==> src/rtl/echip65_pkg.sv <==
// Shared word widths and constants for the echip65 CIC decimator readout path.
package echip65_pkg;

  localparam int unsigned NUMBITS    = 25;
  localparam int unsigned OUT_WIDTH  = 16;
  localparam int unsigned FIFO_DEPTH = 8;

  // Unsigned CIC output sits at 2^(NUMBITS-2) for a zero input.
  function automatic int unsigned midscale(input int unsigned nb);
    return 32'd1 << (nb - 2);
  endfunction

  localparam int unsigned MIDSCALE = midscale(NUMBITS);

endpackage

==> src/rtl/sample_fifo.sv <==
// Synchronous sample buffer with a registered head-of-queue output and level count.
module sample_fifo #(
  parameter int unsigned Width = 16,
  parameter int unsigned Depth = 8
) (
  input  logic                     clk_i,
  input  logic                     rst_i,
  input  logic                     push_i,
  input  logic [Width-1:0]         data_i,
  input  logic                     pop_i,
  output logic [Width-1:0]         data_o,
  output logic                     valid_o,
  output logic [$clog2(Depth):0]   level_o,
  output logic                     full_o,
  output logic                     empty_o
);

  localparam int unsigned AddrW = $clog2(Depth);
  localparam int unsigned CntW  = AddrW + 1;

  logic [Width-1:0] mem_q [Depth];
  logic [AddrW-1:0] wr_ptr_q, wr_ptr_d;
  logic [AddrW-1:0] rd_ptr_q, rd_ptr_d;
  logic [CntW-1:0]  count_q, count_d;
  logic [Width-1:0] data_q, data_d;
  logic             valid_q, valid_d;
  logic             full, do_push, do_pop;

  always_comb begin
    full     = (count_q == CntW'(Depth));
    do_pop   = pop_i & valid_q;
    // A push into a full buffer is only taken when a pop frees the slot this cycle.
    do_push  = push_i & (~full | do_pop);
    wr_ptr_d = do_push ? wr_ptr_q + AddrW'(1) : wr_ptr_q;
    rd_ptr_d = do_pop ? rd_ptr_q + AddrW'(1) : rd_ptr_q;
    count_d  = count_q + CntW'(do_push) - CntW'(do_pop);
    valid_d  = (count_d != '0);
    data_d   = data_q;
    if (valid_d) begin
      // When the buffer drains to just the incoming word, it bypasses memory.
      if ((count_q - CntW'(do_pop)) == '0) begin
        data_d = data_i;
      end else begin
        data_d = mem_q[rd_ptr_d];
      end
    end
  end

  always_ff @(posedge clk_i) begin
    if (rst_i) begin
      wr_ptr_q <= '0;
      rd_ptr_q <= '0;
      count_q  <= '0;
      data_q   <= '0;
      valid_q  <= 1'b0;
    end else begin
      wr_ptr_q <= wr_ptr_d;
      rd_ptr_q <= rd_ptr_d;
      count_q  <= count_d;
      data_q   <= data_d;
      valid_q  <= valid_d;
    end
  end

  always_ff @(posedge clk_i) begin
    if (do_push) begin
      mem_q[wr_ptr_q] <= data_i;
    end
  end

  assign data_o  = data_q;
  assign valid_o = valid_q;
  assign level_o = count_q;
  assign full_o  = full;
  assign empty_o = ~valid_q;

endmodule

==> src/rtl/cic_sample_capture.sv <==
// Captures the CIC3 word on each decimation edge, converts it to a rounded, saturated
// signed sample, drops warm-up samples and buffers the rest for a ready/valid consumer.
module cic_sample_capture #(
  parameter int unsigned NUMBITS       = echip65_pkg::NUMBITS,
  parameter int unsigned OUT_WIDTH     = echip65_pkg::OUT_WIDTH,
  parameter int unsigned FIFO_DEPTH    = echip65_pkg::FIFO_DEPTH,
  parameter int unsigned DISCARD_COUNT = 3,
  parameter int unsigned CAPTURE_DELAY = 2
) (
  input  logic                            clk,
  input  logic                            reset,
  input  logic [NUMBITS-1:0]              cic_in,
  input  logic                            divided_clk,
  input  logic                            enable,
  output logic [OUT_WIDTH-1:0]            out_data,
  output logic                            out_valid,
  input  logic                            out_ready,
  output logic [$clog2(FIFO_DEPTH):0]     fifo_level,
  output logic                            overflow,
  input  logic                            clear_ovf
);

  localparam int unsigned Shift = NUMBITS - 1 - OUT_WIDTH;
  localparam int unsigned CalcW = NUMBITS + 1;
  localparam int unsigned DiscW = $clog2(DISCARD_COUNT + 2);

  localparam logic signed [CalcW-1:0] Midscale  = CalcW'(echip65_pkg::midscale(NUMBITS));
  localparam logic signed [CalcW-1:0] RoundBias = CalcW'(1) << (Shift - 1);
  localparam logic signed [CalcW-1:0] SatHi     = CalcW'((1 << (OUT_WIDTH - 1)) - 1);
  localparam logic signed [CalcW-1:0] SatLo     = ~SatHi;

  logic                     div_q, div_d;
  logic [CAPTURE_DELAY-1:0] dly_q, dly_d;
  logic [NUMBITS-1:0]       cap_q, cap_d;
  logic                     cap_vld_q, cap_vld_d;
  logic [OUT_WIDTH-1:0]     res_q, res_d;
  logic                     res_vld_q, res_vld_d;
  logic [DiscW-1:0]         disc_q, disc_d;
  logic                     ovf_q, ovf_d;

  logic                     dec_edge, push, pop;
  logic                     fifo_full, fifo_empty;
  logic signed [CalcW-1:0]  diff, rounded, shifted;
  logic [OUT_WIDTH-1:0]     sat;

  // Edge detect and capture-delay line; enable is sampled only in the edge cycle.
  always_comb begin
    div_d    = divided_clk;
    dec_edge = div_q & ~divided_clk;
    dly_d    = dly_q;
    dly_d[0] = dec_edge & enable;
    for (int i = 1; i < int'(CAPTURE_DELAY); i++) begin
      dly_d[i] = dly_q[i-1];
    end
    cap_vld_d = dly_q[CAPTURE_DELAY-1];
    cap_d     = cap_vld_d ? cic_in : cap_q;
  end

  // Offset to signed, round half-up on the discarded LSBs, then clamp.
  always_comb begin
    diff    = $signed({1'b0, cap_q}) - Midscale;
    rounded = diff + RoundBias;
    shifted = rounded >>> Shift;
    if (shifted > SatHi) begin
      sat = SatHi[OUT_WIDTH-1:0];
    end else if (shifted < SatLo) begin
      sat = SatLo[OUT_WIDTH-1:0];
    end else begin
      sat = shifted[OUT_WIDTH-1:0];
    end
    res_d     = cap_vld_q ? sat : res_q;
    res_vld_d = cap_vld_q;
  end

  always_comb begin
    push   = 1'b0;
    disc_d = disc_q;
    if (res_vld_q) begin
      if (disc_q < DiscW'(DISCARD_COUNT)) begin
        disc_d = disc_q + DiscW'(1);
      end else begin
        push = 1'b1;
      end
    end
    pop   = ~fifo_empty & out_ready;
    ovf_d = ovf_q;
    if (clear_ovf) begin
      ovf_d = 1'b0;
    end
    // A drop in the same cycle as a clear must remain visible.
    if (push && fifo_full && !pop) begin
      ovf_d = 1'b1;
    end
  end

  always_ff @(posedge clk) begin
    if (reset) begin
      div_q     <= 1'b0;
      dly_q     <= '0;
      cap_q     <= '0;
      cap_vld_q <= 1'b0;
      res_q     <= '0;
      res_vld_q <= 1'b0;
      disc_q    <= '0;
      ovf_q     <= 1'b0;
    end else begin
      div_q     <= div_d;
      dly_q     <= dly_d;
      cap_q     <= cap_d;
      cap_vld_q <= cap_vld_d;
      res_q     <= res_d;
      res_vld_q <= res_vld_d;
      disc_q    <= disc_d;
      ovf_q     <= ovf_d;
    end
  end

  sample_fifo #(
    .Width (OUT_WIDTH),
    .Depth (FIFO_DEPTH)
  ) u_fifo (
    .clk_i   (clk),
    .rst_i   (reset),
    .push_i  (push),
    .data_i  (res_q),
    .pop_i   (pop),
    .data_o  (out_data),
    .valid_o (out_valid),
    .level_o (fifo_level),
    .full_o  (fifo_full),
    .empty_o (fifo_empty)
  );

  assign overflow = ovf_q;

endmodule
==> config.mk <==
export PLATFORM = asap7
export DESIGN_NAME = cic_sample_capture
export DESIGN_NICKNAME = d
export VERILOG_FILES = /design/src/rtl/echip65_pkg.sv /design/src/rtl/sample_fifo.sv /design/src/rtl/cic_sample_capture.sv
export SDC_FILE = /design/constraint.sdc
export NUM_CORES = 1
export LEC_CHECK = 0
export BUFFER_PORTS_ARGS = -buffer_cell BUFx2_ASAP7_75t_R
export CAP_MARGIN = 20
export CORE_ASPECT_RATIO = 1.5
export CORE_UTILIZATION = 40
export CORNER = BC
export CTS_CLUSTER_DIAMETER = 40
export DETAILED_ROUTE_END_ITERATION = 6
export GPL_TIMING_DRIVEN = 0
export PLACE_DENSITY = 0.63
export SLEW_MARGIN = 25
export SYNTH_ARGS = -nofsm -noshare
export SYNTH_HDL_FRONTEND = slang
export SYNTH_SLANG_ARGS = --single-unit
==> constraint.sdc <==
# times in ps, capacitances in fF
create_clock -name clk -period 430 [get_ports clk]
set_clock_uncertainty 15 [all_clocks]
set_input_delay 43 -clock clk [delete_from_list [all_inputs] [get_ports clk]]
set_output_delay 43 -clock clk [all_outputs]
set_load 3 [all_outputs]
# Word level (Yosys, flattened, before mapping)
# Memories as Yosys holds them, arrays and structs flattened.
# Cells that the tools add are included.
op_classes:
  shifts: 0
  div_mod_pow: 0
  n_reduce_logical: 7
  n_bitwise: 8
  mul: 0
  n_mux: 10
  add_sub_neg: 8
  eq_ne: 1
  order_cmp: 3
ops:
  columns: ["operator", "count"]
  rows:
  - ["$mux W16", 3]
  - ["$add A26 B9 Y26 const B", 1]
  - ["$sub A25 B24 Y26 const B", 1]
  - ["$gt A18 B16 Y1 const B", 1]
  - ["$lt A18 B16 Y1 const B", 1]
  - ["$add A3 B1 Y3 const B", 3]
  - ["$sub A4 B1 Y4", 2]
  - ["$mux W1", 6]
  - ["$and A1 B1 Y1", 5]
  - ["$add A4 B1 Y4", 1]
  - ["$eq A4 B4 Y1 const B", 1]
  - ["$logic_not A4 Y1", 1]
  - ["$reduce_bool A4 Y1", 1]
  - ["$lt A3 B2 Y1 const B", 1]
  - ["$mux W3", 1]
  - ["$logic_and A1 B1 Y1", 2]
  - ["$not A1 Y1", 2]
  - ["$reduce_and A2 Y1", 1]
  - ["$reduce_bool A2 Y1", 1]
  - ["$logic_not A1 Y1", 1]
  - ["$or A1 B1 Y1", 1]
totals:
  n_memories: 1
  wordCells: 51
  romBits: 0
  output_inout_bits: 22
  mem_bits_rw: 128
  reg_bits: 77
  latchBits: 0
mem_list:
  columns: ["memory", "depth", "word_bits", "read_ports", "rd_ports_with_merged_regs", "wr", "line", "text"]
  rows:
  - ["u_fifo.mem_q", 8, 16, 1, 0, 1, "sample_fifo.sv:21", "logic [Width-1:0] mem_q [Depth];"]

# Longest topological paths before layout
# Gate-level depths: netlist of the first run.
depth:
  depth_word: 7
  depth_mapped: 13

# Hierarchy
# Synthesis of the first run repeated with hierarchy kept, for this count alone.
hier_totals:
  cells_unflattened: 1055
  area_unflattened_um2: 144.794
modules_own_cells:
  columns: ["mod", "cells_each", "area_per_inst_um2", "instances", "seq_area_each_um2"]
  rows:
  - ["sample_fifo", 866, 117.194, 1, 45.198]
  - ["cic_sample_capture", 189, 27.600, 1, 12.539]

# Worst setup path after synthesis of the first run
# No wires, ideal clock.
synth_path:
  path_type: "flip-flop to flip-flop"
  start: "register u_fifo.valid_q (netlist: u_fifo.valid_o)"
  end: "register u_fifo.data_q[10] (netlist: u_fifo.data_o[10])"
  path_buffers: 1
  arrival_time_ps: 293.9
  path_slack_ps: 107.9
  period_less_slack_ps: 322.1
  required_ps: 401.8
  setup_time_ps: 13.2
  stages_incl_launch_ff: 14
  path_cell_list: "DFFHQNx1 INVx1 AO21x1 NAND2x1 NOR2x1 FAx1 XOR2x2 NAND2x1 AO21x1 AOI21x1 NAND2x1 BUFx2 OA21x2 AOI221x1"
synth_between:
  elab_chain_len: 7
  elab_cells_between_ends: 12
  cone_classes: "add/sub: 3; mux: 2; bitwise: 4; reduce/logical: 2; memory: 1"
synth_lines:
  columns: ["item", "line", "text"]
  rows:
  - ["from (decl)", "sample_fifo.sv:26", "logic valid_q, valid_d;"]
  - ["from (signal assigned)", "sample_fifo.sv:61", "valid_q <= valid_d;"]
  - ["$and A1 B1 Y1", "cic_sample_capture.sv:85", "pop = ~fifo_empty & out_ready;"]
  - ["$and A1 B1 Y1 (*)", "sample_fifo.sv:31", "do_pop = pop_i & valid_q;"]
  - ["$or A1 B1 Y1", "sample_fifo.sv:33", "do_push = push_i & (~full | do_pop);"]
  - ["$and A1 B1 Y1", "sample_fifo.sv:33", null]
  - ["$add A4 B1 Y4", "sample_fifo.sv:36", "count_d = count_q + CntW'(do_push) - CntW'(do_pop);"]
  - ["$sub A4 B1 Y4", "sample_fifo.sv:36", null]
  - ["$reduce_bool A4 Y1", "sample_fifo.sv:37", "valid_d = (count_d != '0);"]
  - ["to (signal assigned)", "sample_fifo.sv:60", "data_q <= data_d;"]
  - ["to (decl)", "sample_fifo.sv:25", "logic [Width-1:0] data_q, data_d;"]
# Mark *: on every way between the ends. The rest lies on a longest branch, timed or not.
# A chain may end at the register's enable or synchronous reset.

# Worst setup path after layout of the first run
layout_path:
  start: "register u_fifo.valid_q (netlist: u_fifo.valid_o)"
  end: "register u_fifo.data_q[12] (netlist: u_fifo.data_o[12])"
# Same word-level chain as after synthesis.

==> results.md, run 1 <==
Outcome:
- The flow ran to the end, and the final reports show no timing, DRC or antenna violations.

Critical path:
- The number of cell instances on the worst register-to-register path is 13.
- The total buffers and inverters traversed by the critical path is 2.
- The kind of critical path is flip-flop to flip-flop.
- The highest net fanout along the worst path is 10.
- The register-to-register path setup slack is 77 ps.
- Among all stages on the critical path, the largest delay is contributed by DFFHQNx1_ASAP7_75t_R.
- The arrival time at the worst endpoint is 383 ps.
- By instance count, the cell type seen most on the critical path is NAND2x1_ASAP7_75t_R.
- The sort of element at the end of the critical path is a flip-flop.
- The largest incremental delay on the critical path is 49 ps.
- The critical register-to-register path endpoint is u_fifo.data_o[12].
- The kind of cell with the highest combined delay along the critical path is compound AO/OA/AOI/OAI gates.
- STA puts the critical path data required time at 460 ps.
- Walking the worst path, the cells encountered are INVx1 > AO21x1 > NAND2x1 > NOR2x1 > FAx1 > XOR2x2 > NAND2x1 > AO21x1 > AOI21x1 > NAND2x1 > BUFx2 > OA21x2 > AOI221x1.
- The launching element type of the critical path is a flip-flop.
- The startpoint identified for the worst register-to-register timing path is u_fifo.valid_o.

Layout:
- The fraction of layout instances using a drive strength above 1 is 39.82%.
- Fill cells in the final layout number 1651.
- The signed area change from the synthesized netlist to the final layout is 13.62%.
- The share of the core filled with cells is 46.13%.
- Summing all non-filler instances in the final layout gives an area of 155.8 µm².
- The count of inserted antenna diode cells is 0.
- After the last flow step, the layout net total stands at 1131.
- The combined area of the multi-input logic cells is 70.23 µm².
- The register area is 57.74 µm².

Min path:
- In this run the most critical hold path is launched from divided_clk.
- The path category of the worst min-delay check is input port to flip-flop.
- The number of cells on the worst hold path is 4.
- The worst hold endpoint is div_q.

Global route:
- The global-route wire length before repair is 4450 µm.
- Entering global routing, the biggest net connects 17 pins.
- The via count of the first global-routing pass came to 8426.
- The all-layer global routing usage is 8.368%.
- The leftover overflow at the end of global routing is 0.

Routing:
- Dividing the detail-routed via count by the number of cells gives 7.086.
- The final wirelength is 2891 µm.
- The remaining antenna violation count is 0.
- Dividing the detail-routed wire length by the instance count gives 2.266 µm.
- Detailed routing inserted a total of 9042 vias.
- The first-iteration detailed-routing DRC count is 140.
- The number of detailed-route iterations in the first pass is 4.
- The number of design rule violations left after detail routing is 0.

Clock network:
- Counting the buffers created by CTS gives 17.
- The buffer depth of the longest clock path is 2.
- The post-CTS setup-driven buffer insertion count is 0.
- The later pin in the worst-skew pair is clocked with a latency of 63 ps.
- The cell sitting at the root of the clock tree is a BUFx8_ASAP7_75t_R.
- The H-tree depth reported by CTS is 4.
- The TritonCTS sink count is 198.
- The CTS tree is done.
- After clock tree synthesis, the clock-pin slew on the worst setup and hold paths is 12 ps.

STA:
- For this run, the top clock speed supported by timing is 2833 MHz.
- Hold is met by 6.700 ps.
- Setup violations remaining at the end of the flow were counted as 0.
- The sum of negative setup slack is 0 ps.
- The transition at the pin with the smallest max-transition slack is 75.02 ps.
- Dividing the final minimum period by the clock period gives 82.10%.
- Subtracting the final worst setup slack from the clock period gives 353.0 ps.
- Setup repair after global routing left no endpoint under its margin.
- The final number of hold-violating endpoints is 0.
- The remaining max-slew budget at the tightest pin is 76.56%.
- The number of max-slew violations in the final report is 0.

Place:
- The HPWL after detailed placement is 2248 µm.
- Routability-driven placement finished with a final weighted congestion of 0.5505.
- Input and output buffers added on the ports amount to 44.
- The placed instances occupy a cell area of 145.1 µm².

Power:
- The power consumption is 2.284 mW.
- The worst-case IR drop observed on VDD is 5.554 mV.
- In this run the static leakage power is 104.5 nW.
- The power density relative to cell area is 14670 nW/µm².

Synth:
- After synthesis the netlist holds a flip-flop and latch count of 198.
- The netlist uses 26 different library cells.
- The area of the mapped netlist is 137.1 µm².
- A synthesized cell averages 0.1382 µm².
- The number of nets in the synthesized netlist is 1024.
- The share of the yosys chip area belonging to registers is 42.12%.
- For this run, the number of Yosys warnings is 1.
- Synthesis handed over a netlist of 992 instances.

Die:
- The number of placement rows is 83.
- From bottom edge to top edge, the die measures 24.67 µm.
- The core footprint is 337.6 µm².
- The die is 17.12 µm wide.
- The effective utilization at floorplan is 40.60%.
- The number of top-level design ports is 53.
- The floorplan die area is 422.3 µm².

Job:
- The count of maximum capacitance violations is 0.
==> synthesized netlist by cell type (all sizes together) <==
cell type / count / area (µm²)
DFFHQN: 198 / 57.74
AOI21: 115 / 13.41
OA21: 114 / 11.63
AND3: 102 / 8.923
BUF: 89 / 6.561
AND2: 66 / 5.774
INV: 55 / 2.552
NAND2: 50 / 4.374
AOI211: 32 / 5.599
OR3: 30 / 2.624
AO21: 21 / 1.837
OAI21: 20 / 2.333
OA211: 19 / 2.216
AO221: 16 / 2.333
AOI221: 16 / 3.266
XNOR2: 15 / 2.406
NOR2: 11 / 0.9623
OR2: 9 / 0.7873
OR4: 4 / 0.4082
AND4: 3 / 0.3062
OR5: 3 / 0.3499
XOR2: 2 / 0.3208
FA: 1 / 0.2041
NOR3: 1 / 0.1604
==> cells in the final DEF, fill, tap and decap left out, drive strengths merged, types with 21 or more instances in the layout <==
| master | instances |
|---|---|
| NAND2 | 50 |
| DFFHQN | 198 |
| BUF | 203 |
| OR3 | 30 |
| AND3 | 102 |
| AND2 | 66 |
| AOI21 | 115 |
| INV | 59 |
| AOI211 | 32 |
| OA21 | 114 |
| AO21 | 21 |
==> stage by stage <==
step	setup slack, ps	std cells
floorplan	107.9	992
global placement	76.10	1202
detailed placement	74.78	1202
CTS	76.65	1276
global route	65.56	1276
finish	76.95	1276
==> layout make-up <==
| type | instances | area share (%) |
|---|---|---|
| Multi-Input combinational cell | 650 | 45.09 |
| Sequential cell | 198 | 37.07 |
| Clock buffer | 26 | 4.559 |
| Buffer | 89 | 4.212 |
| Timing Repair Buffer | 88 | 4.119 |
| Tap cell | 166 | 3.108 |
| Inverter | 55 | 1.638 |
| Clock inverter | 4 | 0.2059 |
==> tightest hold or removal path: cells and delay by family <==
kind                   cells  cell delay, ps
and+or+nand+nor            1              14
buffers and inverters      3              36
==> state kept, by name, summed over array words and instances, names as in the netlist, 2 cells and up <==
name / cells
u_fifo.level_o: 4
u_fifo.wr_ptr_q: 3
u_fifo.mem_q: 128
res_q: 16
cap_q: 18
u_fifo.data_o: 16
disc_q: 3
dly_q: 2
u_fifo.rd_ptr_q: 3
==> how the worst max path moves through the flow <==
stage,start,endpoint,slack (ps),cells after the start
detailed placement,out_ready,u_fifo.data_o[8],75,14
finish,u_fifo.valid_o,u_fifo.data_o[12],77,13
global placement,out_ready,u_fifo.data_o[8],76,14
CTS,u_fifo.valid_o,u_fifo.data_o[12],77,13
floorplan,u_fifo.valid_o,u_fifo.data_o[10],108,13
global route,u_fifo.valid_o,u_fifo.data_o[12],66,13
==> cell families after synthesis <==
logic type | count (synthesis) | share of synthesized area (%)
compound gates | 353 | 31.10
xor+xnor | 17 | 1.989
fa+ha+maj | 1 | 0.1489
buf+inv | 144 | 6.648
flops | 198 | 42.12
simple gates | 279 | 18.00
==> power by group <==
| group | internal (mW) | switching, mW | total [mW] |
|---|---|---|---|
| Clock | 0.472 | 0.283 | 0.755 |
| Sequential | 0.771 | 0.0399 | 0.811 |
| Combinational | 0.322 | 0.396 | 0.718 |
| Total | 1.57 | 0.719 | 2.28 |
==> per-layer routing <==
metal | routed length, µm | GRT usage, % | vias up | part of all wire (%)
M5 | 59 | 2.178 | 0 | 2.0
M6 | 0 | 0 | 0 | 0
M3 | 1661 | 20.08 | 268 | 57
M4 | 103 | 1.606 | 48 | 3.6
M7 | 0 | 0 | - | 0
M2 | 1067 | 16.19 | 5049 | 37
M1 | - | - | 3677 | -
==> timing repair <==
item,4_1_cts,5_1_grt
hold endpoints to repair,22,0
resized for setup,0,0
hold buffers,44,0
Power figures use the tool's default switching activity.
==> run 2: changes to the inputs <==
--- a/config.mk
+++ b/config.mk
@@ -5,6 +5,7 @@
 export SDC_FILE = /design/constraint.sdc
 export NUM_CORES = 1
 export LEC_CHECK = 0
+export ABC_AREA = 1
 export BUFFER_PORTS_ARGS = -buffer_cell BUFx2_ASAP7_75t_R
 export CAP_MARGIN = 20
 export CORE_ASPECT_RATIO = 1.5
@@ -13,7 +14,7 @@
 export CTS_CLUSTER_DIAMETER = 40
 export DETAILED_ROUTE_END_ITERATION = 6
 export GPL_TIMING_DRIVEN = 0
-export PLACE_DENSITY = 0.63
+export PLACE_DENSITY = 0.65
 export SLEW_MARGIN = 25
 export SYNTH_ARGS = -nofsm -noshare
 export SYNTH_HDL_FRONTEND = slang
==> constraint.sdc (replaced) <==
# times in ps, capacitances in fF
create_clock -name clk -period 310 [get_ports clk]
set_clock_uncertainty 15 [all_clocks]
set_input_delay 31 -clock clk [delete_from_list [all_inputs] [get_ports clk]]
set_output_delay 31 -clock clk [all_outputs]
set_load 3 [all_outputs]
==> results.md, run 2 <==
Synth:
- In the synthesized netlist, the cells that appear most often are 198 x DFFHQNx1_ASAP7_75t_R, 173 x NAND2x1_ASAP7_75t_R, 144 x OA21x2_ASAP7_75t_R, 130 x AOI21x1_ASAP7_75t_R, 107 x OAI21x1_ASAP7_75t_R.
- In this run the mean area of a mapped cell was 0.1369 µm².
- The number of synthesis warnings is 1.
- The synthesized design devotes to its leading area cell type 37.86% of total area.
- Of the total synthesized cell area, the portion taken by AND, OR, NAND and NOR gates is 23.55%.
- The cell type with the highest aggregate area in the netlist is DFFHQNx1_ASAP7_75t_R.
- Yosys attributes the largest share of cell area to DFFHQNx1_ASAP7_75t_R 38%, AOI21x1_ASAP7_75t_R 9.9%, NAND2x1_ASAP7_75t_R 9.9%.
- The synthesized netlist devotes 1.587% of its cell area to XOR and XNOR gates.
- The share of the synthesized area in compound gates (AO/OA/AOI/OAI) is 29.33%.
- In the synthesized netlist the async set-or-reset flop fraction comes to 0%.
- Summing every instance area after synthesis gives 152.5 µm².
- In this run, distinct cell masters in the synthesized netlist total 36.
- The post-synth net total is 1146.
- Summing the areas of all fa, ha and maj instances in the mapped netlist gives 0.1339% of the synthesized area.
- The number of cells produced by synthesis is 1114.
- The cell with the most instances after synthesis is DFFHQNx1_ASAP7_75t_R.
- The share of the yosys chip area belonging to registers is 37.86%.
- The synthesized design contains 198 register bits.
- For this run, the leading register cell type out of synthesis is DFFHQNx1_ASAP7_75t_R.
- The dominant combinational cell family by area after synthesis is compound AO/OA/AOI/OAI gates.

Routing:
- The first routing iteration left 155 violations.
- The post-route M2 wirelength is 1195 µm.
- The mean routed wirelength per cell is 2.425 µm.
- The final wirelength is 3512 µm.
- Wire segments on M4 add up to 138 µm in the final route.
- The length of routed M3 wiring is 2105 µm.
- The detailed router placed 9975 vias in this run.
- In the routed design, unresolved DRC markers number 0.
- In this run the remaining antenna-violating nets after routing total 0.
- For this run, the detailed router's first-pass iteration total came to 4.
- The per-cell via count in the routed design is 6.889.

Critical path:
- Among cell families on the critical path, the largest total delay comes from simple AND/OR/NAND/NOR gates.
- The worst flop-to-flop path startpoint is u_fifo.valid_o.
- At the worst endpoint, the required time is 350 ps.
- STA classifies the critical path endpoint as a flip-flop.
- The total buffers and inverters traversed by the critical path is 6.
- The signal on the critical path passes through INVx6 > NAND2x2 > XOR2x1 > OR2x2 > INVx2 > FAx1 > BUFx3 > NAND3x2 > INVx2 > OAI21x1 > NAND2x1 > NOR2x1 > NAND2x2 > BUFx6f > BUFx6f > AND2x4.
- The number of cell instances on the worst register-to-register path is 16.
- In this run the worst setup path begins at u_fifo.valid_o.
- The endpoint identified for the worst register-to-register timing path is u_fifo.valid_o.
- The largest incremental delay on the critical path is 49 ps.
- The highest net fanout along the worst path is 5.
- The register-to-register path setup slack is 3 ps.
- The launching element type of the critical path is a flip-flop.
- The arrival time at the worst endpoint is 347 ps.
- The cell at the slowest stage of the critical path is DFFHQNx2_ASAP7_75t_R.
- The capture point of the critical path is u_fifo.valid_o.
- The number of stages on the worst setup path is 16.
- The setup path with the least slack is of type flip-flop to flip-flop.

STA:
- Across all setup checks in the final design, the least slack found is 3.244 ps.
- The final number of hold-violating endpoints is 0.
- The remaining max-slew budget at the tightest pin is 75.73%.
- The final period utilization is 98.95%.
- Setup repair after global routing could not meet its margin everywhere.
- The clock period could shrink to 306.8 ps.
- The transition at the pin with the smallest max-transition slack is 77.68 ps.
- The number of max-slew violations in the final report came to 0.
- Setup violations remaining at the end of the flow were counted as 0.
- The achievable clock frequency is 3260 MHz.

Clock network:
- The buffer depth of the longest clock path is 2.
- The clock drives 198 sinks.
- The later pin in the worst-skew pair is clocked with a latency of 62 ps.
- The H-tree was split into 4 levels.
- The CTS tree is done.
- TritonCTS created 17 clock buffers.
- After clock tree synthesis, the clock-pin slew on the worst setup and hold paths is 13 ps.
- The tree is rooted in a BUFx8_ASAP7_75t_R.

Power:
- The logic gate share of total power is 43.9%.
- The worst-case IR drop observed on VDD is 8.077 mV.
- The power consumption is 3.880 mW.
- Summed over all nets, the switching power comes to 1.507 mW.
- For this design the static power due to leakage is 116.6 nW.
- The relative contribution of sequential cells to total power is 28.4%.
- Per report_power, the clock group accounts for 27.7% of the total.
- The power density relative to cell area is 22060 nW/µm².
- The cell-internal power is 2.372 mW.
- In this run switching power makes up 38.85% of total power.

Layout:
- In the layout the commonest cells are 197 x DFFHQNx1_ASAP7_75t_R, 172 x NAND2x1_ASAP7_75t_R, 167 x BUFx2_ASAP7_75t_R, 144 x OA21x2_ASAP7_75t_R, 130 x AOI21x1_ASAP7_75t_R.
- The register with the most flip-flops in the layout has 128 of them.
- The most frequent standard cell in the layout excluding fill and tap cells is DFFHQNx1_ASAP7_75t_R.
- The fill cell instance count of the final layout is 1866.
- The area growth from synthesis to layout is 15.35%.
- The largest registers in the layout are u_fifo.mem_q: 128 flops, cap_q: 18 flops.
- Of the cells placed in the final design, the portion with a size suffix greater than 1 is 35.93%.
- For this run, the post-layout net count is 1291.
- The register with the highest flop count is u_fifo.mem_q.
- The number of antenna diodes in the final layout is 0.

Place:
- Prior to clock tree synthesis, the placed netlist has a worst setup slack of -40.63 ps.
- The HPWL after detailed placement is 2592 µm.
- The number of buffer cells added on primary ports is 45.
- Routability-driven placement finished with a final weighted congestion of 0.5498.

Die:
- From bottom edge to top edge, the die measures 25.91 µm.
- The number of placement rows is 88.
- Measured along the x axis, the die boundary spans 17.94 µm.
- The floorplan die area is 464.9 µm².
- The region available for standard cell placement spans 377.2 µm².
- During I/O placement, the number of pins put on the boundary was 53.
- The effective utilization at floorplan is 40.43%.

Outcome:
- The run finished with clean final reports.

Global route:
- The pin count of the biggest net entering global routing is 18.
- The global-route wire length before repair is 5327 µm.
- The via count of the first global-routing pass is 9616.
- For this run, the total global-route usage over all layers was measured as 9.423%.
- The leftover overflow at the end of global routing is 0.

Min path:
- In this run the worst hold path is classified as input port to flip-flop.

Job:
- The count of maximum capacitance violations is 0.
[run 2: changes by cell type in the layout (fill, tap and decap cells not counted), sizes merged, moves of 30 or more]
cell / previous run / this run
AND3: 102 / 9
OAI21: 20 / 107
NOR3: 1 / 67
AND2: 66 / 6
NAND2: 50 / 180
OA21: 114 / 144
AOI211: 32 / 0
NOR2: 11 / 58
[run 2: power by group through the flow]
| stage | Clock [mW] | Sequential [mW] | Combinational, mW |
|---|---|---|---|
| 6_report | 1.07 | 1.10 | 1.70 |
| 2_1_floorplan | 0 | 1.14 | 1.33 |
| 4_1_cts | 1.08 | 1.10 | 1.69 |
| 3_5_place_dp | 0 | 1.14 | 1.57 |
| 3_3_place_gp | 0 | 1.14 | 1.57 |
| 5_1_grt | 1.11 | 1.11 | 1.77 |
[run 2: area by class of cell]
cell class,count,area (µm²),share of cell area [%]
well taps,176,5.132,2.918
clock inverters,8,1.487,0.8455
multi-input cells,752,83.51,47.48
inverters,83,3.907,2.221
repair buffers,127,9.929,5.645
plain buffers,80,7.377,4.194
clock buffers,24,6.794,3.863
flip-flops and latches,198,57.75,32.83
[run 2: through the flow]
step	utilization [%]	hold WS [ps]	cell area, µm²	TNS (ps)	cells
after floorplan	-	12.61	152.6	-153.2	1114
after global placement	42.69	18.75	161.0	-486.5	1335
after detailed placement	42.69	18.35	161.0	-510.4	1335
after CTS	46.54	1.645	175.6	0	1445
after global routing	46.63	1.537	175.9	-107.8	1448
final	46.63	1.845	175.9	0	1448
[run 2: per-layer routing]
| layer | vias up | track usage [%] | share of wire (%) |
|---|---|---|---|
| M1 | 3985 | - | - |
| M2 | 5615 | 17.32 | 34 |
| M4 | 51 | 1.563 | 3.9 |
| M3 | 324 | 23.51 | 60 |
| M5 | 0 | 2.354 | 2.1 |
| M7 | - | 0 | 0 |
| M6 | 0 | 0 | 0 |
[run 2: worst min-delay path: stages]
cell and delay [ps]:
BUFx2_ASAP7_75t_R 10, BUFx2_ASAP7_75t_R 13, BUFx2_ASAP7_75t_R 25, AOI21x1_ASAP7_75t_R 10
[run 2: what timing repair did]
action                                 CTS  global route
gates cloned                             1             0
hold buffers                            68             0
endpoints found under the hold margin   32             0
pin swaps                                6             9
setup buffers                           10             3
resized for setup                        9             2
setup endpoints to repair               17            17
[run 2: kinds of logic after synthesis]
family / after synthesis
simple gates: 334
xor+xnor: 15
buf+inv: 164
compound gates: 402
flops: 198
fa+ha+maj: 1
[run 2: worst min path at each step]
stage / start / to / slack [ps] / cells past startpoint
final: reset / res_q[15] / 2 / 4
after global routing: reset / res_q[15] / 2 / 4
after CTS: reset / res_q[15] / 2 / 4
after detailed placement: dly_q[0] / dly_q[1] / 18 / 1
after global placement: dly_q[0] / dly_q[1] / 19 / 1
after floorplan: reset / res_vld_q / 13 / 1
==> run 3: changes to the inputs <==
--- a/config.mk
+++ b/config.mk
@@ -8,13 +8,15 @@
 export ABC_AREA = 1
 export BUFFER_PORTS_ARGS = -buffer_cell BUFx2_ASAP7_75t_R
 export CAP_MARGIN = 20
+export CELL_PAD_IN_SITES_DETAIL_PLACEMENT = 2
+export CELL_PAD_IN_SITES_GLOBAL_PLACEMENT = 2
 export CORE_ASPECT_RATIO = 1.5
-export CORE_UTILIZATION = 40
+export CORE_UTILIZATION = 38
 export CORNER = BC
 export CTS_CLUSTER_DIAMETER = 40
 export DETAILED_ROUTE_END_ITERATION = 6
 export GPL_TIMING_DRIVEN = 0
-export PLACE_DENSITY = 0.65
+export PLACE_DENSITY = 0.83
 export SLEW_MARGIN = 25
 export SYNTH_ARGS = -nofsm -noshare
 export SYNTH_HDL_FRONTEND = slang
==> results.md, run 3 (synthesis results as in run 2) <==
Routing:
- The per-cell via count in the routed design is 7.253.
- Wire segments on M3 add up to 2607 µm in the final route.
- The post-route M2 wirelength is 1500 µm.
- The via count is 10540.
- The number of detailed-route iterations in the first pass is 3.
- After detailed routing, the M4 layer carries 143 µm of wire.
- The final layout contains routed wiring with a total length of 4353 µm.
- Once detail routing completed, the nets flagged for antenna violations numbered 0.
- The number of design rule violations left after detail routing is 0.
- After detailed routing, the average wire length per cell comes to 2.996 µm.
- The first routing iteration left 114 violations.

STA:
- At the pin with the least slew margin, the transition time is 80.98 ps.
- The remaining max-slew budget at the tightest pin is 74.69%.
- Setup repair after global routing could not meet its margin everywhere.
- The achievable clock frequency is 3227 MHz.
- The number of max-slew violations in the final report came to 0.
- The final period utilization is 99.96%.
- Setup violations remaining at the end of the flow were counted as 0.
- The final number of hold-violating endpoints is 0.
- For the finished layout, the period the worst path requires is 309.9 ps.

Critical path:
- The arrival time at the worst endpoint is 344 ps.
- The worst setup path is of the flip-flop to flip-flop kind.
- The total buffers and inverters traversed by the critical path is 6.
- The data required time of the critical path is 344 ps.
- The critical path goes through INVx6 > NAND2x2 > XOR2x1 > OR2x2 > INVx2 > FAx1 > BUFx3 > NAND3x2 > INVx2 > OAI21x1 > NAND2x1 > NOR2x1 > NAND2x2 > INVx8 > BUFx6f > NOR2x2 > AOI21x1.
- STA classifies the critical path startpoint as a flip-flop.
- On the critical path, the stage with the largest delay is an instance of DFFHQNx2_ASAP7_75t_R.
- The kind of cell adding the most delay to the critical path is simple AND/OR/NAND/NOR gates.
- The worst setup path is captured at a flip-flop.
- Along the worst path, the maximum fanout reaches 5.
- For this run, the slowest stage of the critical path takes 50 ps.

Die:
- Once the floorplan was initialized, standard cells occupied 38.48% of the core.
- During I/O placement, the number of pins put on the boundary was 53.
- The vertical die dimension is 26.53 µm.
- The die outline width is 18.36 µm.
- In this run the standard cell core region covers 396.3 µm².
- The floorplan step defined a die boundary enclosing 487.1 µm².
- The number of placement rows is 90.

Layout:
- The register with the highest flop count is u_fifo.mem_q.
- Once layout is complete, the utilization of the core stands at 44.39%.
- The count of inserted antenna diode cells is 0.
- The library cell used most frequently in the layout, excluding fill and tap cells, is DFFHQNx1_ASAP7_75t_R.
- The post-layout net count is 1293.
- In the final layout, the registers with the most flip-flops are u_fifo.mem_q: 128 flops, cap_q: 18 flops.
- The fill cell instance count of the final layout is 2343.
- The number of flip-flops in the largest register is 128.
- The top cell types in the final layout, fill and taps aside, are 197 x DFFHQNx1_ASAP7_75t_R, 172 x NAND2x1_ASAP7_75t_R, 168 x BUFx2_ASAP7_75t_R, 144 x OA21x2_ASAP7_75t_R, 130 x AOI21x1_ASAP7_75t_R.
- The signed area change from the synthesized netlist to the final layout is 15.36%.
- The filler-free cell count of the finished design is 1453.
- In the final layout, the share of cells above drive strength 1 is 35.98%.

Place:
- Detailed placement ended at an HPWL of 2877 µm.
- In this run the tool buffered the top-level ports with 45 buffer cells.
- At the end of routability-driven placement, the weighted congestion stood at 0.5550.
- The cell count after placement is 1339.

Power:
- Of the total power, the share spent switching nets is 38.59%.
- The logic gate share of total power is 43.9%.
- The clock network fraction of total power is 28.3%.
- The maximum VDD drop is 6.922 mV.
- The relative contribution of sequential cells to total power is 27.8%.
- For this design the total switching power over the nets is 1.533 mW.
- The cell-internal power is 2.439 mW.
- The power density relative to cell area is 22580 nW/µm².
- The leakage power is 117.2 nW.

Global route:
- The leftover overflow at the end of global routing is 0.
- The via count of the first global-routing pass was 10740.
- The pin count of the biggest net entering global routing is 17.
- Global routing used 10.94% of the available tracks.
- The global-route wire length before repair is 6494 µm.

Clock network:
- TritonCTS built the clock tree.
- No sink is reached through more buffers than the 2 on the longest clock path.
- The TritonCTS sink count is 198.
- The clock-pin slew of the registers on the worst-case setup and hold paths is 12 ps.
- The later pin in the worst-skew pair is clocked with a latency of 62 ps.
- The root buffer cell chosen for the clock tree is BUFx8_ASAP7_75t_R.
- The number of buffers added by the clock tree synthesis step is 17.
- The H-tree depth reported by CTS is 4.

Min path:
- The path category of the worst min-delay check is input port to flip-flop.

Job:
- The count of maximum capacitance violations is 0.

Outcome:
- The run finished with clean final reports.
==> run 3: cell count changes in the layout (fill, tap and decap cells not counted), sizes merged <==
cell / delta
BUF: +4
CKINVDC: -3
==> run 3: power groups by stage <==
stage                     logic [mW]  clock network (mW)  registers (mW)
after detailed placement        1.58                   0            1.14
after floorplan                 1.33                   0            1.14
after global placement          1.57                   0            1.14
after CTS                       1.71                1.12            1.11
after global routing            1.80                1.15            1.11
final                           1.74                1.12            1.11
==> run 3: per-stage QoR <==
step	hold WS, ps	worst slack (ps)	total power, mW	area [µm²]	TNS [ps]
after detailed placement	19.98	-44.77	2.720	161.1	-573.3
final	7.391	0.1312	3.972	175.9	0
after global routing	6.052	-8.060	4.065	175.9	-98.49
after global placement	18.87	-40.21	2.705	161.1	-497.0
after CTS	2.307	-0.5998	3.936	175.6	-1.034
after floorplan	12.61	-15.27	2.462	152.6	-153.2
==> run 3: routing by layer <==
metal	vias up	GRT usage, %	share of wire [%]
M1	3989	-	-
M2	6206	20.27	34
M3	284	27.59	60
M4	60	1.427	3.3
M5	0	2.612	2.3
M6	0	0	0
M7	-	0	0
==> run 3: what timing repair did <==
action | in CTS | in global routing
gates resized for setup | 10 | 2
setup buffers | 11 | 2
setup endpoints to repair | 17 | 17
hold endpoints to repair | 32 | 0
hold buffers | 68 | 0
gates cloned | 1 | 1
pin swaps | 9 | 6
==> run 3: worst reg2reg max path, stage delays in order (launching register included) <==
cell                  delay [ps]
DFFHQNx2_ASAP7_75t_R          50
INVx6_ASAP7_75t_R              9
NAND2x2_ASAP7_75t_R            9
XOR2x1_ASAP7_75t_R            21
OR2x2_ASAP7_75t_R             21
INVx2_ASAP7_75t_R              8
FAx1_ASAP7_75t_R              18
BUFx3_ASAP7_75t_R             23
NAND3x2_ASAP7_75t_R           12
INVx2_ASAP7_75t_R              7
OAI21x1_ASAP7_75t_R           10
NAND2x1_ASAP7_75t_R           11
NOR2x1_ASAP7_75t_R            13
NAND2x2_ASAP7_75t_R           19
INVx8_ASAP7_75t_R             13
BUFx6f_ASAP7_75t_R            21
NOR2x2_ASAP7_75t_R            10
AOI21x1_ASAP7_75t_R            9
==> run 3: cell type report <==
| type | instances | area, µm² | area share [%] |
|---|---|---|---|
| inverter | 83 | 3.907 | 2.221 |
| tap | 180 | 5.249 | 2.984 |
| clock buffer | 26 | 7.509 | 4.268 |
| multi-input combinational | 752 | 83.51 | 47.47 |
| sequential | 198 | 57.75 | 32.83 |
| clock inverter | 5 | 0.5103 | 0.2901 |
| buffer | 81 | 7.640 | 4.343 |
| timing repair buffer | 128 | 9.842 | 5.594 |
==> run 3: final timing paths <==
| path | cells past startpoint | slack [ps] | from | end |
|---|---|---|---|---|
| max | 17 | 0.1 | u_fifo.valid_o | u_fifo.data_o[13] |
| min | 5 | 7 | reset | res_vld_q |
| max reg2reg | 17 | 0.1 | u_fifo.valid_o | u_fifo.data_o[13] |
| min reg2reg | 1 | 22 | dly_q[0] | dly_q[1] |
